**config.mk**
```make
export PLATFORM = ihp-sg13g2
export DESIGN_NAME = sw_debounce
export DESIGN_NICKNAME = d
export VERILOG_FILES = /design/src/rtl/sw_pkg.sv /design/src/rtl/sw_debounce_ch.sv /design/src/rtl/sw_debounce.sv
export SDC_FILE = /design/constraint.sdc
export NUM_CORES = 1
export LEC_CHECK = 0
export ABC_AREA = 1
export BUFFER_PORTS_ARGS = -buffer_cell sg13g2_buf_4
export CORE_MARGIN = 22
export CORE_UTILIZATION = 30
export DETAILED_ROUTE_END_ITERATION = 10
export REMOVE_ABC_BUFFERS = 1
export SKIP_LAST_GASP = 1
export SLEW_MARGIN = 20
export SYNTH_ARGS = -nofsm -noshare
export SYNTH_HDL_FRONTEND = slang
export SYNTH_SLANG_ARGS = --single-unit
```
**constraint.sdc**
```tcl
create_clock -name CLK -period 3.3 [get_ports CLK]
set_input_delay 0.99 -clock CLK [delete_from_list [all_inputs] [get_ports CLK]]
set_output_delay 0.99 -clock CLK [all_outputs]
set_load 0.01 [all_outputs]
```
**src/rtl/sw_pkg.sv**
```systemverilog
// Shared defaults and state type for the slide-switch conditioning slice.
// Imported by the per-channel debouncer and the top-level event logic.
package sw_pkg;

  localparam int N_SW_DEF        = 16;
  localparam int SYNC_STAGES_DEF = 2;
  localparam int DB_CYCLES_DEF   = 1_000_000;

  typedef enum logic {
    ST_STABLE,
    ST_COUNT
  } db_state_t;

endpackage

```
**src/rtl/sw_debounce_ch.sv**
```systemverilog
// One switch channel: synchroniser chain, debounce FSM and counter,
// committed level plus registered one-cycle rise/fall pulses.
module sw_debounce_ch
  import sw_pkg::*;
#(
  parameter int SYNC_STAGES = SYNC_STAGES_DEF,
  parameter int DB_CYCLES   = DB_CYCLES_DEF
) (
  input  logic clk_i,
  input  logic rst_i,
  input  logic sw_i,
  output logic db_o,
  output logic rise_o,
  output logic fall_o
);

  localparam int CNT_W = $clog2(DB_CYCLES);
  localparam logic [CNT_W-1:0] CNT_LAST = CNT_W'(DB_CYCLES - 1);
  localparam logic [CNT_W-1:0] CNT_ONE  = CNT_W'(1);

  if (SYNC_STAGES < 2) begin : g_bad_sync
    $error("sw_debounce_ch: SYNC_STAGES must be at least 2");
  end
  if (DB_CYCLES < 2) begin : g_bad_db
    $error("sw_debounce_ch: DB_CYCLES must be at least 2");
  end

  logic [SYNC_STAGES-1:0] sync_q;
  logic                   s;
  db_state_t              state_q, state_d;
  logic [CNT_W-1:0]       cnt_q, cnt_d;
  logic                   db_q, db_d;
  logic                   rise_q, rise_d;
  logic                   fall_q, fall_d;

  assign s = sync_q[SYNC_STAGES-1];

  always_ff @(posedge clk_i) begin
    if (rst_i) begin
      sync_q  <= '0;
      state_q <= ST_STABLE;
      cnt_q   <= '0;
      db_q    <= 1'b0;
      rise_q  <= 1'b0;
      fall_q  <= 1'b0;
    end else begin
      sync_q  <= {sync_q[SYNC_STAGES-2:0], sw_i};
      state_q <= state_d;
      cnt_q   <= cnt_d;
      db_q    <= db_d;
      rise_q  <= rise_d;
      fall_q  <= fall_d;
    end
  end

  // A change commits only after DB_CYCLES consecutive mismatching cycles;
  // any return to the committed level restarts from zero.
  always_comb begin
    state_d = state_q;
    cnt_d   = cnt_q;
    db_d    = db_q;
    rise_d  = 1'b0;
    fall_d  = 1'b0;
    unique case (state_q)
      ST_STABLE: begin
        if (s != db_q) begin
          state_d = ST_COUNT;
          cnt_d   = CNT_ONE;
        end else begin
          cnt_d   = '0;
        end
      end
      ST_COUNT: begin
        if (s == db_q) begin
          state_d = ST_STABLE;
          cnt_d   = '0;
        end else if (cnt_q == CNT_LAST) begin
          state_d = ST_STABLE;
          cnt_d   = '0;
          db_d    = s;
          rise_d  = s;
          fall_d  = ~s;
        end else begin
          cnt_d   = cnt_q + CNT_ONE;
        end
      end
      default: begin
        state_d = ST_STABLE;
        cnt_d   = '0;
      end
    endcase
  end

  assign db_o   = db_q;
  assign rise_o = rise_q;
  assign fall_o = fall_q;

endmodule

```
**src/rtl/sw_debounce.sv**
```systemverilog
// Slide-switch conditioning top: N_SW debounced channels plus a sticky
// change mask with a valid/ack handshake for slower consumers.
module sw_debounce
  import sw_pkg::*;
#(
  parameter int N_SW        = N_SW_DEF,
  parameter int SYNC_STAGES = SYNC_STAGES_DEF,
  parameter int DB_CYCLES   = DB_CYCLES_DEF
) (
  input  logic            CLK,
  input  logic            RST,
  input  logic [N_SW-1:0] sw_in,
  output logic [N_SW-1:0] sw_db,
  output logic [N_SW-1:0] sw_rise,
  output logic [N_SW-1:0] sw_fall,
  output logic [N_SW-1:0] evt_mask,
  output logic            evt_valid,
  input  logic            evt_ack
);

  logic [N_SW-1:0] evt_mask_q, evt_mask_d;

  for (genvar i = 0; i < N_SW; i++) begin : g_ch
    sw_debounce_ch #(
      .SYNC_STAGES(SYNC_STAGES),
      .DB_CYCLES  (DB_CYCLES)
    ) u_ch (
      .clk_i (CLK),
      .rst_i (RST),
      .sw_i  (sw_in[i]),
      .db_o  (sw_db[i]),
      .rise_o(sw_rise[i]),
      .fall_o(sw_fall[i])
    );
  end

  // Pulses arriving in the ack cycle are OR'd in after the clear, so no edge is lost.
  always_comb begin
    evt_mask_d = (evt_ack && evt_valid) ? '0 : evt_mask_q;
    evt_mask_d = evt_mask_d | sw_rise | sw_fall;
  end

  always_ff @(posedge CLK) begin
    if (RST) begin
      evt_mask_q <= '0;
    end else begin
      evt_mask_q <= evt_mask_d;
    end
  end

  assign evt_mask  = evt_mask_q;
  assign evt_valid = |evt_mask_q;

endmodule
```
==> qor.log, run 1 <==
INFO  status         run_status=finished, final reports clean
INFO  cells_and_area nets=2699
INFO  timing         fin_crit_sh=67.38%
INFO  yosys          post_synth_num_cell_types=28
INFO  timing         timing.final.hold_violations=0
INFO  die            number_of_tapcells=0
INFO  timing         slew_headroom=82.99%
INFO  clock_tree     cts_post_setup_buffers_inserted=0
INFO  setup_path     cp-end-kind=flop
INFO  cells_and_area number_of_diodes=0
INFO  cells_and_area layout_common_cells=432 x dfrbpq_1, 432 x tiehi, 419 x nor2_1
INFO  cells_and_area drive_gt1_share=11.34%
INFO  route          wl_metal2=24790µm
INFO  yosys          synthesis.instances=2132
INFO  clock_tree     insertion_delay=0.29ns
INFO  timing         finalSetupViolations=0
INFO  clock_tree     clk_transition_reported_paths=0.03ns
INFO  route          dr.pass1.iters=4
INFO  place          postPlaceCellArea=39150µm²
INFO  die            starting_utilization_of_the_core_area=30.18%
INFO  place          dp.final_hpwl=36840µm
INFO  global_route   grt_max_degree=9
INFO  power          report.power.total=0.01161W
INFO  cells_and_area final_design_area_no_fill=42100µm²
INFO  clock_tree     cts_hold_repair.buffers=0
INFO  power          power_per_cell_area=275.7nW/µm²
INFO  setup_path     worst-endpoint-required=3.47ns
INFO  clock_tree     inserted_clock_buffers=63
INFO  setup_path     cp-start-kind=primary input
INFO  route          route.top_layer_used=Metal4
INFO  clock_tree     cts_tree=done
INFO  route          total_wirelength_of_the_detailed_routed_design=48240µm
INFO  timing         rsz0062_at_grt=false
INFO  route          detailed_routed_wire_length_on_metal3=23350µm
INFO  power          vdd_drop_max=3391µV
INFO  min_path       timing.hold.worst.start=g_ch[7].u_ch.sync_q[0]
INFO  place          place.gp.congestion=0.4966
INFO  yosys          synth_top_area_share=60.40%
INFO  timing         timing.clock.skew=0.006380ns
INFO  setup_path     crit_path_max_fanout=8
INFO  yosys          postSynthRegisterBits=432
INFO  route          wl_metal4=98µm
INFO  timing         drv_fanout=0
INFO  yosys          synth.avg_cell_area=16.43µm²
INFO  route          vias=13130
INFO  global_route   grt_first_pass_wirelength=79390µm
INFO  global_route   track_usage=4.319%
INFO  route          antenna_left=0
INFO  timing         worst-slew-pin-transition=0.4264ns
INFO  die            die-width=385.8µm
INFO  place          port_buffers=83
INFO  global_route   grt_antenna_before_repair=0
INFO  setup_path     worst_setup_path_startpoint=RST
INFO  die            dieArea=148800µm²
INFO  min_path       timing.hold.worst.class=flop to flop
INFO  yosys          synth_warnings=1
INFO  clock_tree     max-clock-path-buffers=3
INFO  route          violation_count_after_the_first_detailed_routing_iteration=331
INFO  timing         maxClockFrequency=449.7MHz
INFO  clock_tree     cts_htree_levels=3
INFO  die            die_h=385.8µm
INFO  timing         worst_hold_slack=0.2549ns
INFO  die            num_rows=90
INFO  yosys          synth_top_cell_by_area=dfrbpq_1
INFO  route          post_drt_wl_per_cell=18.00µm
INFO  cells_and_area layout-area-overhead-vs-synth=20.15%
INFO  clock_tree     root_buffer=buf_16
INFO  yosys          synth.top_cells.by_area=dfrbpq_1 60%, nor2_1 8.7%, nor3_1 7.4%
INFO  route          avgViaCountPerCell=4.898
INFO  global_route   first_global_vias=13840
INFO  global_route   grt-ovfl-total=0
INFO  power          p_leak=4808nW
INFO  setup_path     crit_arrival=2.39ns
INFO  route          detail_route.drc_violations=0
INFO  yosys          yosysSeqAreaShare=60.40%
INFO  setup_path     worst_r2r_startpoint=g_ch[0].u_ch.cnt_q[0]
INFO  setup_path     worstSetupPathType=primary input to flop
INFO  flow_run       maxCapViolations=0
INFO  yosys          combined_area_of_all_synthesized_cells=35040µm²
INFO  timing         report.final.slew_viol_count=0
INFO  die            design.portCount=84
INFO  timing         period_needed=2.224ns
INFO  timing         timing.setup.tns=0ns
INFO  die            core_area=116100µm²
INFO  clock_tree     cts_sinks=432
INFO  clock_tree     post_cts_resized=0
## metal layers
metal | up-vias | global-route usage [%]
Metal5 | - | 0
Metal2 | 5316 | 9.489
Metal4 | 0 | 0
Metal1 | 7777 | -
Metal3 | 33 | 7.907
## cell families after synthesis
family                 after synthesis  share of synthesized area, %
XOR/XNOR                             9                        0.3728
AO/OA/AOI/OAI                       98                         2.553
buffers and inverters              377                         6.256
AND/OR/NAND/NOR                   1215                         30.40
other                                1                       0.02071
flip-flops                         432                         60.40
## Yosys cell counts (all sizes together)
cell    number
nor2       436
dfrbpq     432
nor3       320
inv        302
nand2      219
nor2b      100
buf         75
a21oi       71
nand3       49
nor4        36
o21ai       25
nand4       21
nand2b      18
and2        11
xnor2        7
and3         4
xor2         2
a21o         1
a22oi        1
and4         1
tiehi        1
## worst paths after layout
path / cells past startpoint / slack, ns / endpoint
min: 1 / 0.25 / g_ch[7].u_ch.sync_q[1]
max: 12 / 1.08 / g_ch[13].u_ch.cnt_q[11]
min reg2reg: 1 / 0.25 / g_ch[7].u_ch.sync_q[1]
max reg2reg: 11 / 1.39 / g_ch[0].u_ch.cnt_q[19]
## flip-flops by register name (all words and copies together), names as in the netlist
name	count
evt_mask	16
g_ch.u_ch.cnt_q	320
g_ch.u_ch.db_o	16
g_ch.u_ch.fall_o	16
g_ch.u_ch.rise_o	16
g_ch.u_ch.state_q	16
g_ch.u_ch.sync_q	32
## where the power goes
group          switching, W  internal [W]  total (W)
Sequential        0.0000107       0.00712    0.00714
Clock               0.00150       0.00286    0.00436
Combinational     0.0000804     0.0000270   0.000108
## worst max-delay path: stages
cell     delay [ns]
buf_4          0.08
buf_2          0.14
buf_1          0.15
a21oi_1        0.09
o21ai_1        0.11
nor2b_1        0.08
inv_1          0.08
nor2_1         0.15
inv_1          0.12
buf_1          0.15
buf_1          0.13
nor3_1         0.10
## metrics by stage
stage	worst slack (ns)	util (%)	cells
finish	1.076	36.26	2680
detailed placement	0.7303	33.72	2615
floorplan	1.483	-	2488
global placement	0.7822	33.72	2615
CTS	0.9770	36.26	2680
global route	0.8426	36.26	2680
## area by class of cell
cell class,count,area (µm²)
Clock buffer,65,2948
Sequential cell,432,21160
Multi-Input combinational cell,1322,11680
Tie cell,432,3135
Timing Repair Buffer,127,1528
Inverter,302,1647
Fill cell,7291,74010
(Power assumes the default switching activity.)
==> run 2, diff against run 1 <==
==> constraint.sdc (replaced) <==
create_clock -name CLK -period 1.9 [get_ports CLK]
set_input_delay 0.57 -clock CLK [delete_from_list [all_inputs] [get_ports CLK]]
set_output_delay 0.57 -clock CLK [all_outputs]
set_load 0.01 [all_outputs]
==> run 2 against run 1 <==
Net effect: the run now ends with negative setup slack unresolved; highest routed layer unchanged; count of clock-buffer cells in the layout did not move; clock skew rose by 0.00072 ns; sequential power rose by 74%; sequential cell count did not move; first-iteration DRC count rose by 34%; final cell count rose by 7.5%; critical endpoint is now g_ch[13].u_ch.cnt_q[1].
==> qor.log, run 2 (synthesis results as in run 1) <==
INFO  status         run_status=finished, violations left
INFO  status         failed_checks=negative setup slack
INFO  timing         report.final.slew_viol_count=0
INFO  die            core_area=116100µm²
INFO  clock_tree     max-clock-path-buffers=3
INFO  timing         fin_crit_sh=102.3%
INFO  clock_tree     clk_transition_reported_paths=0.02ns
INFO  clock_tree     inserted_clock_buffers=63
INFO  timing         rsz0062_at_grt=true
INFO  cells_and_area num-fill-cells=7351
INFO  timing         timing.setup.tns=-0.04460ns
INFO  die            num_rows=90
INFO  power          p_leak=4697nW
INFO  route          vias=13990
INFO  cells_and_area layout_commonest_cell=tiehi
INFO  route          wl_metal2=26760µm
INFO  setup_path     crit_arrival=2.10ns
INFO  route          post_drt_wl_per_cell=17.55µm
INFO  cells_and_area number_of_flip_flops_under_the_largest_register_name=320
INFO  route          detail_route.drc_violations=0
INFO  timing         worst-slew-pin-transition=0.3866ns
INFO  clock_tree     cts_tree=done
INFO  setup_path     crit_path_max_fanout=3
INFO  timing         maxClockFrequency=514.2MHz
INFO  die            dieArea=148800µm²
INFO  timing         finalWorstSetupSlack=-0.04460ns
INFO  setup_path     worstSetupPathType=flop to flop
INFO  die            starting_utilization_of_the_core_area=30.18%
INFO  cells_and_area drive_gt1_share=12.49%
INFO  timing         drv_fanout=0
INFO  cells_and_area nets=2901
INFO  setup_path     cp-end-kind=flop
INFO  clock_tree     root_buffer=buf_16
INFO  route          wl_metal4=395µm
INFO  route          antenna_left=0
INFO  route          violation_count_after_the_first_detailed_routing_iteration=442
INFO  min_path       timing.hold.worst.class=flop to flop
INFO  route          detailed_routed_wire_length_on_metal3=23410µm
INFO  timing         finalSetupViolations=1
INFO  die            design.portCount=84
INFO  place          place.gp.congestion=0.4952
INFO  clock_tree     cts_hold_repair.buffers=0
INFO  die            die_h=385.8µm
INFO  clock_tree     cts_htree_levels=3
INFO  global_route   grt_antenna_before_repair=0
INFO  cells_and_area layout_common_cells=432 x tiehi, 420 x dfrbpq_1, 413 x nor2_1
INFO  global_route   first_global_vias=13840
INFO  route          route.top_layer_used=Metal4
INFO  timing         timing.final.hold_violations=0
INFO  die            die-width=385.8µm
INFO  cells_and_area utilization=37.70%
INFO  cells_and_area registers.top_by_ff_count=g_ch.u_ch.cnt_q
INFO  place          port_buffers=83
INFO  cells_and_area number_of_diodes=0
INFO  route          avgViaCountPerCell=4.853
INFO  clock_tree     insertion_delay=0.29ns
INFO  clock_tree     cts_sinks=432
INFO  global_route   track_usage=4.299%
INFO  setup_path     cp-start-kind=flop
INFO  cells_and_area largest_registers=g_ch.u_ch.cnt_q: 320 flops, g_ch.u_ch.sync_q: 32 flops
INFO  timing         period_needed=1.945ns
INFO  global_route   grt_max_degree=9
INFO  timing         timing.clock.skew=0.007101ns
INFO  flow_run       maxCapViolations=0
INFO  setup_path     worst-endpoint-required=2.05ns
INFO  place          dp.final_hpwl=36740µm
INFO  global_route   grt-ovfl-total=0
INFO  power          power_per_cell_area=460.5nW/µm²
INFO  cells_and_area layout-area-overhead-vs-synth=24.94%
INFO  power          vdd_drop_max=5643µV
INFO  global_route   grt_first_pass_wirelength=79210µm
INFO  die            number_of_tapcells=0
INFO  route          dr.pass1.iters=4
INFO  timing         slew_headroom=84.58%
INFO  route          total_wirelength_of_the_detailed_routed_design=50570µm
-- run 2: cell types whose count changed in the layout (fill, tap and decap cells not counted), sizes merged --
cell and change:
buf +202
-- run 2: worst paths after layout --
kind | start | to | slack (ns) | cells past startpoint
worst min-delay path | g_ch[2].u_ch.sync_q[0] | g_ch[2].u_ch.sync_q[1] | 0.26 | 1
worst min register to register | g_ch[2].u_ch.sync_q[0] | g_ch[2].u_ch.sync_q[1] | 0.26 | 1
worst max register to register | g_ch[13].u_ch.cnt_q[0] | g_ch[13].u_ch.cnt_q[1] | -0.04 | 23
worst max-delay path | g_ch[13].u_ch.cnt_q[0] | g_ch[13].u_ch.cnt_q[1] | -0.04 | 23
-- run 2: what timing repair did --
item,4_1_cts,5_1_grt
setup buffers,0,184
resized for setup,0,42
setup endpoints to repair,0,62
-- run 2: report_power, final --
part	total (W)	internal [W]	switching (W)
logic	0.000209	0.0000608	0.000148
registers	0.0124	0.0124	0.0000188
clock network	0.00755	0.00497	0.00258
total	0.0202	0.0174	0.00275
-- run 2: stage by stage --
stage | area (µm²) | std cells | hold WS (ns) | total power (W) | setup WS [ns]
after global placement | 39360 | 2633 | 0.2485 | 0.01268 | 0.06109
final | 43780 | 2882 | 0.2550 | 0.02016 | -0.04460
after floorplan | 37620 | 2488 | 0.2432 | 0.01261 | 0.3021
after global routing | 43780 | 2882 | 0.2581 | 0.02071 | -0.1757
after CTS | 42300 | 2698 | 0.2505 | 0.02032 | 0.005855
after detailed placement | 39360 | 2633 | 0.2495 | 0.01268 | 0.01594
-- run 2: layout make-up --
| type | count | area (µm²) | area share, % |
|---|---|---|---|
| clock buffer | 65 | 2948 | 6.735 |
| inverter | 302 | 1647 | 3.763 |
| multi-input combinational | 1322 | 11780 | 26.90 |
| sequential | 432 | 21180 | 48.39 |
| timing repair buffer | 329 | 3084 | 7.046 |
| tie | 432 | 3135 | 7.162 |
-- run 2: worst max-delay path, cell delays in order, from the launching register on --
cell,delay (ns)
dfrbpq_2,0.19
buf_1,0.07
buf_1,0.08
buf_1,0.07
buf_1,0.06
buf_1,0.06
buf_1,0.08
buf_1,0.07
buf_1,0.08
buf_1,0.07
buf_1,0.06
buf_1,0.08
buf_1,0.07
buf_1,0.07
buf_1,0.08
buf_1,0.07
buf_1,0.07
buf_1,0.06
buf_1,0.06
buf_1,0.07
buf_1,0.06
buf_1,0.07
nor2_1,0.04
nor3_1,0.11
-- run 2: per-layer routing --
layer / GRT usage [%] / vias up
Metal1: - / 8180
Metal2: 9.676 / 5729
Metal3: 7.686 / 78
Metal4: 0 / 0
Metal5: 0 / -
==> run 3, diff against run 2 <==
--- a/config.mk
+++ b/config.mk
@@ -15,4 +15,5 @@
 export SLEW_MARGIN = 20
 export SYNTH_ARGS = -nofsm -noshare
 export SYNTH_HDL_FRONTEND = slang
+export SYNTH_HIERARCHICAL = 1
 export SYNTH_SLANG_ARGS = --single-unit
==> run 3 against run 2 <==
Net effect: the run now ends clean; non-clock buffer count shrank 54; sequential cell count is the same; hold slack gained 0.0010 ns; global-route usage grew 0.052 points; final cell count shrank 2.1%; fmax grew 6.1%; setup slack gained 0.11 ns; synthesized area grew 0.21%; total power grew 0.18%; largest cell class unchanged.
==> qor.log, run 3 <==
INFO  global_route   grt_max_degree=9
INFO  cells_and_area layout-area-overhead-vs-synth=24.32%
INFO  setup_path     cp-start-kind=flop
INFO  setup_path     path_common_cell=nor3_2
INFO  clock_tree     inserted_clock_buffers=63
INFO  timing         timing.final.hold_violations=0
INFO  yosys          synth.avg_cell_area=16.85µm²
INFO  place          place.gp.congestion=0.4925
INFO  power          seq_power_share=61.4%
INFO  clock_tree     insertion_delay=0.29ns
INFO  power          p_leak=4725nW
INFO  timing         timing.setup.tns=0ns
INFO  yosys          commonest_register_cell_after_synthesis=dfrbpq_1
INFO  power          power_switching=0.002790W
INFO  setup_path     crit_arrival=2.00ns
INFO  timing         slew_headroom=85.57%
INFO  timing         timing.clock.skew=0.01020ns
INFO  cells_and_area num-fill-cells=7330
INFO  die            number_of_tapcells=0
INFO  route          violation_count_after_the_first_detailed_routing_iteration=400
INFO  global_route   grt_first_pass_wirelength=80140µm
INFO  min_path       timing.hold.worst.class=flop to flop
INFO  route          dr.pass1.iters=4
INFO  power          comb_power_share=1.0%
INFO  timing         period_needed=1.833ns
INFO  cells_and_area number_of_flip_flops_under_the_largest_register_name=320
INFO  global_route   grt_antenna_before_repair=0
INFO  yosys          post_synth_num_cell_types=26
INFO  cells_and_area registers.top_by_ff_count=g_ch.u_ch/cnt_q
INFO  yosys          combined_area_of_all_synthesized_cells=35110µm²
INFO  setup_path     critPathSlowestCell=nand4_1
INFO  timing         finalSetupViolations=0
INFO  clock_tree     root_buffer=buf_16
INFO  yosys          synth.top_cells.by_area=dfrbpq_1 60%, nor2_1 9.0%, nor3_1 6.6%
INFO  global_route   track_usage=4.351%
INFO  yosys          synthMostInstantiatedCell=nor2_1
INFO  yosys          synth_common_cells=435 x nor2_1, 432 x dfrbpq_1, 288 x inv_1
INFO  cells_and_area layout_common_cells=432 x nor2_1, 432 x tiehi, 418 x dfrbpq_1
INFO  route          vias=13800
INFO  yosys          yosysSeqAreaShare=60.27%
INFO  status         run_status=finished, final reports clean
INFO  clock_tree     max-clock-path-buffers=3
INFO  power          vdd_drop_max=12700µV
INFO  route          avgViaCountPerCell=4.892
INFO  power          clkPwrFrac=37.7%
INFO  die            dieArea=149100µm²
INFO  route          detail_route.drc_violations=0
INFO  timing         worst-slew-pin-transition=0.3617ns
INFO  clock_tree     cts_tree=done
INFO  cells_and_area largest_registers=g_ch.u_ch/cnt_q: 320 flops, g_ch.u_ch/sync_q: 32 flops
INFO  global_route   grt-ovfl-total=0
INFO  timing         report.final.slew_viol_count=0
INFO  die            core_area=116300µm²
INFO  clock_tree     cts_sinks=432
INFO  clock_tree     cts_htree_levels=3
INFO  yosys          synth_top_cell_by_area=dfrbpq_1
INFO  power          internal_power=0.01740W
INFO  yosys          synthesis.instances=2084
INFO  setup_path     worst-endpoint-required=2.07ns
INFO  yosys          synth_warnings=19
INFO  route          antenna_left=0
INFO  timing         rsz0062_at_grt=true
INFO  power          power_per_cell_area=462.6nW/µm²
INFO  clock_tree     clk_transition_reported_paths=0.02ns
INFO  route          total_wirelength_of_the_detailed_routed_design=50990µm
INFO  place          port_buffers=83
INFO  power          power.share.switching=13.82%
INFO  timing         fin_crit_sh=96.46%
INFO  timing         maxClockFrequency=545.6MHz
INFO  flow_run       maxCapViolations=0
INFO  cells_and_area drive_gt1_share=12.55%
INFO  place          dp.final_hpwl=36930µm
INFO  cells_and_area nets=2840
INFO  die            design.portCount=84
INFO  timing         finalWorstSetupSlack=0.06720ns
INFO  cells_and_area number_of_diodes=0
INFO  die            die_h=386.1µm
INFO  die            die-width=386.1µm
INFO  place          dpl_worst_slack=0.04904ns
INFO  timing         drv_fanout=0
INFO  route          post_drt_wl_per_cell=18.07µm
INFO  setup_path     worstSetupPathType=flop to flop
INFO  die            starting_utilization_of_the_core_area=30.20%
INFO  setup_path     critical-path-max-stage-delay=0.22ns
INFO  yosys          postSynthRegisterBits=432
INFO  setup_path     crit_path_max_fanout=4
INFO  global_route   first_global_vias=13930
INFO  yosys          synth_top_area_share=60.27%
INFO  setup_path     cp-end-kind=flop
INFO  setup_path     critical_path.cell_chain=nand2_2 -> nor3_2 -> nand4_1 -> nor3_2 -> nand3_1 -> nor3_2 -> nand3_1 -> nor3_2 -> nand2_2 -> nand2b_2 -> nor2b_2
INFO  die            num_rows=90
[run 3: cell types whose count changed after synthesis, moves of 29 or more]
cell	previous run	this run
a21oi_1	71	24
and2_1	11	47
buf_1	75	17
nand2_1	168	123
nor2b_2	45	16
[run 3: cells by family (layout without fill, tap and decap cells)]
family	Yosys count	in the layout	share of synthesized area, %
simple gates	1231	1231	31.48
compound gates	82	82	2.355
other cells	17	432	0.3514
xor+xnor	16	16	0.6614
flops	432	432	60.27
buf+inv	306	628	4.883
[run 3: worst max-delay path: cells and delay by family (launching register included)]
family,cells,cell delay (ns)
flops,1,0.19
simple gates,11,1.51
[run 3: what timing repair did]
| action | in CTS | in global routing |
|---|---|---|
| setup buffers | 0 | 146 |
| resized for setup | 1 | 20 |
| hold buffers | 0 | 0 |
| pin swaps | 0 | 116 |
| gates cloned | 0 | 0 |
| setup endpoints to repair | 1 | 50 |
[run 3: worst paths after layout]
check | from | end | slack [ns] | depth (start not counted)
setup / recovery | g_ch[1].u_ch/cnt_q[1] | g_ch[1].u_ch/cnt_q[19] | 0.07 | 11
hold / removal | g_ch[8].u_ch/sync_q[0] | g_ch[8].u_ch/sync_q[1] | 0.26 | 1
setup reg to reg | g_ch[1].u_ch/cnt_q[1] | g_ch[1].u_ch/cnt_q[19] | 0.07 | 11
hold reg to reg | g_ch[8].u_ch/sync_q[0] | g_ch[8].u_ch/sync_q[1] | 0.26 | 1
[run 3: metal layers]
metal | up-vias | global-route usage [%] | wire [µm]
Metal1 | 8104 | - | -
Metal2 | 5648 | 9.868 | 27370
Metal3 | 48 | 7.720 | 23430
Metal4 | 0 | 0 | 185
Metal5 | - | 0 | 0
[run 3: final cells by class]
cell class	count	area, µm²	area share, %
clock buffer	65	2948	6.754
multi-input combinational	1329	12140	27.81
inverter	288	1568	3.591
timing repair buffer	275	2674	6.127
tie	432	3135	7.182
sequential	432	21190	48.54
[run 3: metrics by stage]
stage | hold WS, ns | cells | instance area (µm²) | util, % | total power (W)
2_1_floorplan | 0.2432 | 2481 | 37980 | - | 0.01261
3_3_place_gp | 0.2473 | 2611 | 39580 | 34.04 | 0.01268
3_5_place_dp | 0.2491 | 2611 | 39580 | 34.04 | 0.01268
4_1_cts | 0.2558 | 2676 | 42530 | 36.58 | 0.02036
5_1_grt | 0.2617 | 2821 | 43650 | 37.55 | 0.02073
6_report | 0.2560 | 2821 | 43650 | 37.55 | 0.02020
[run 3: power by group through the flow]
| stage | clock network [W] | logic (W) | registers, W |
|---|---|---|---|
| final | 0.00760 | 0.000197 | 0.0124 |
| after global placement | 0 | 0.000187 | 0.0125 |
| after floorplan | 0 | 0.000128 | 0.0125 |
| after global routing | 0.00811 | 0.000233 | 0.0124 |
| after detailed placement | 0 | 0.000188 | 0.0125 |
| after CTS | 0.00779 | 0.000189 | 0.0124 |
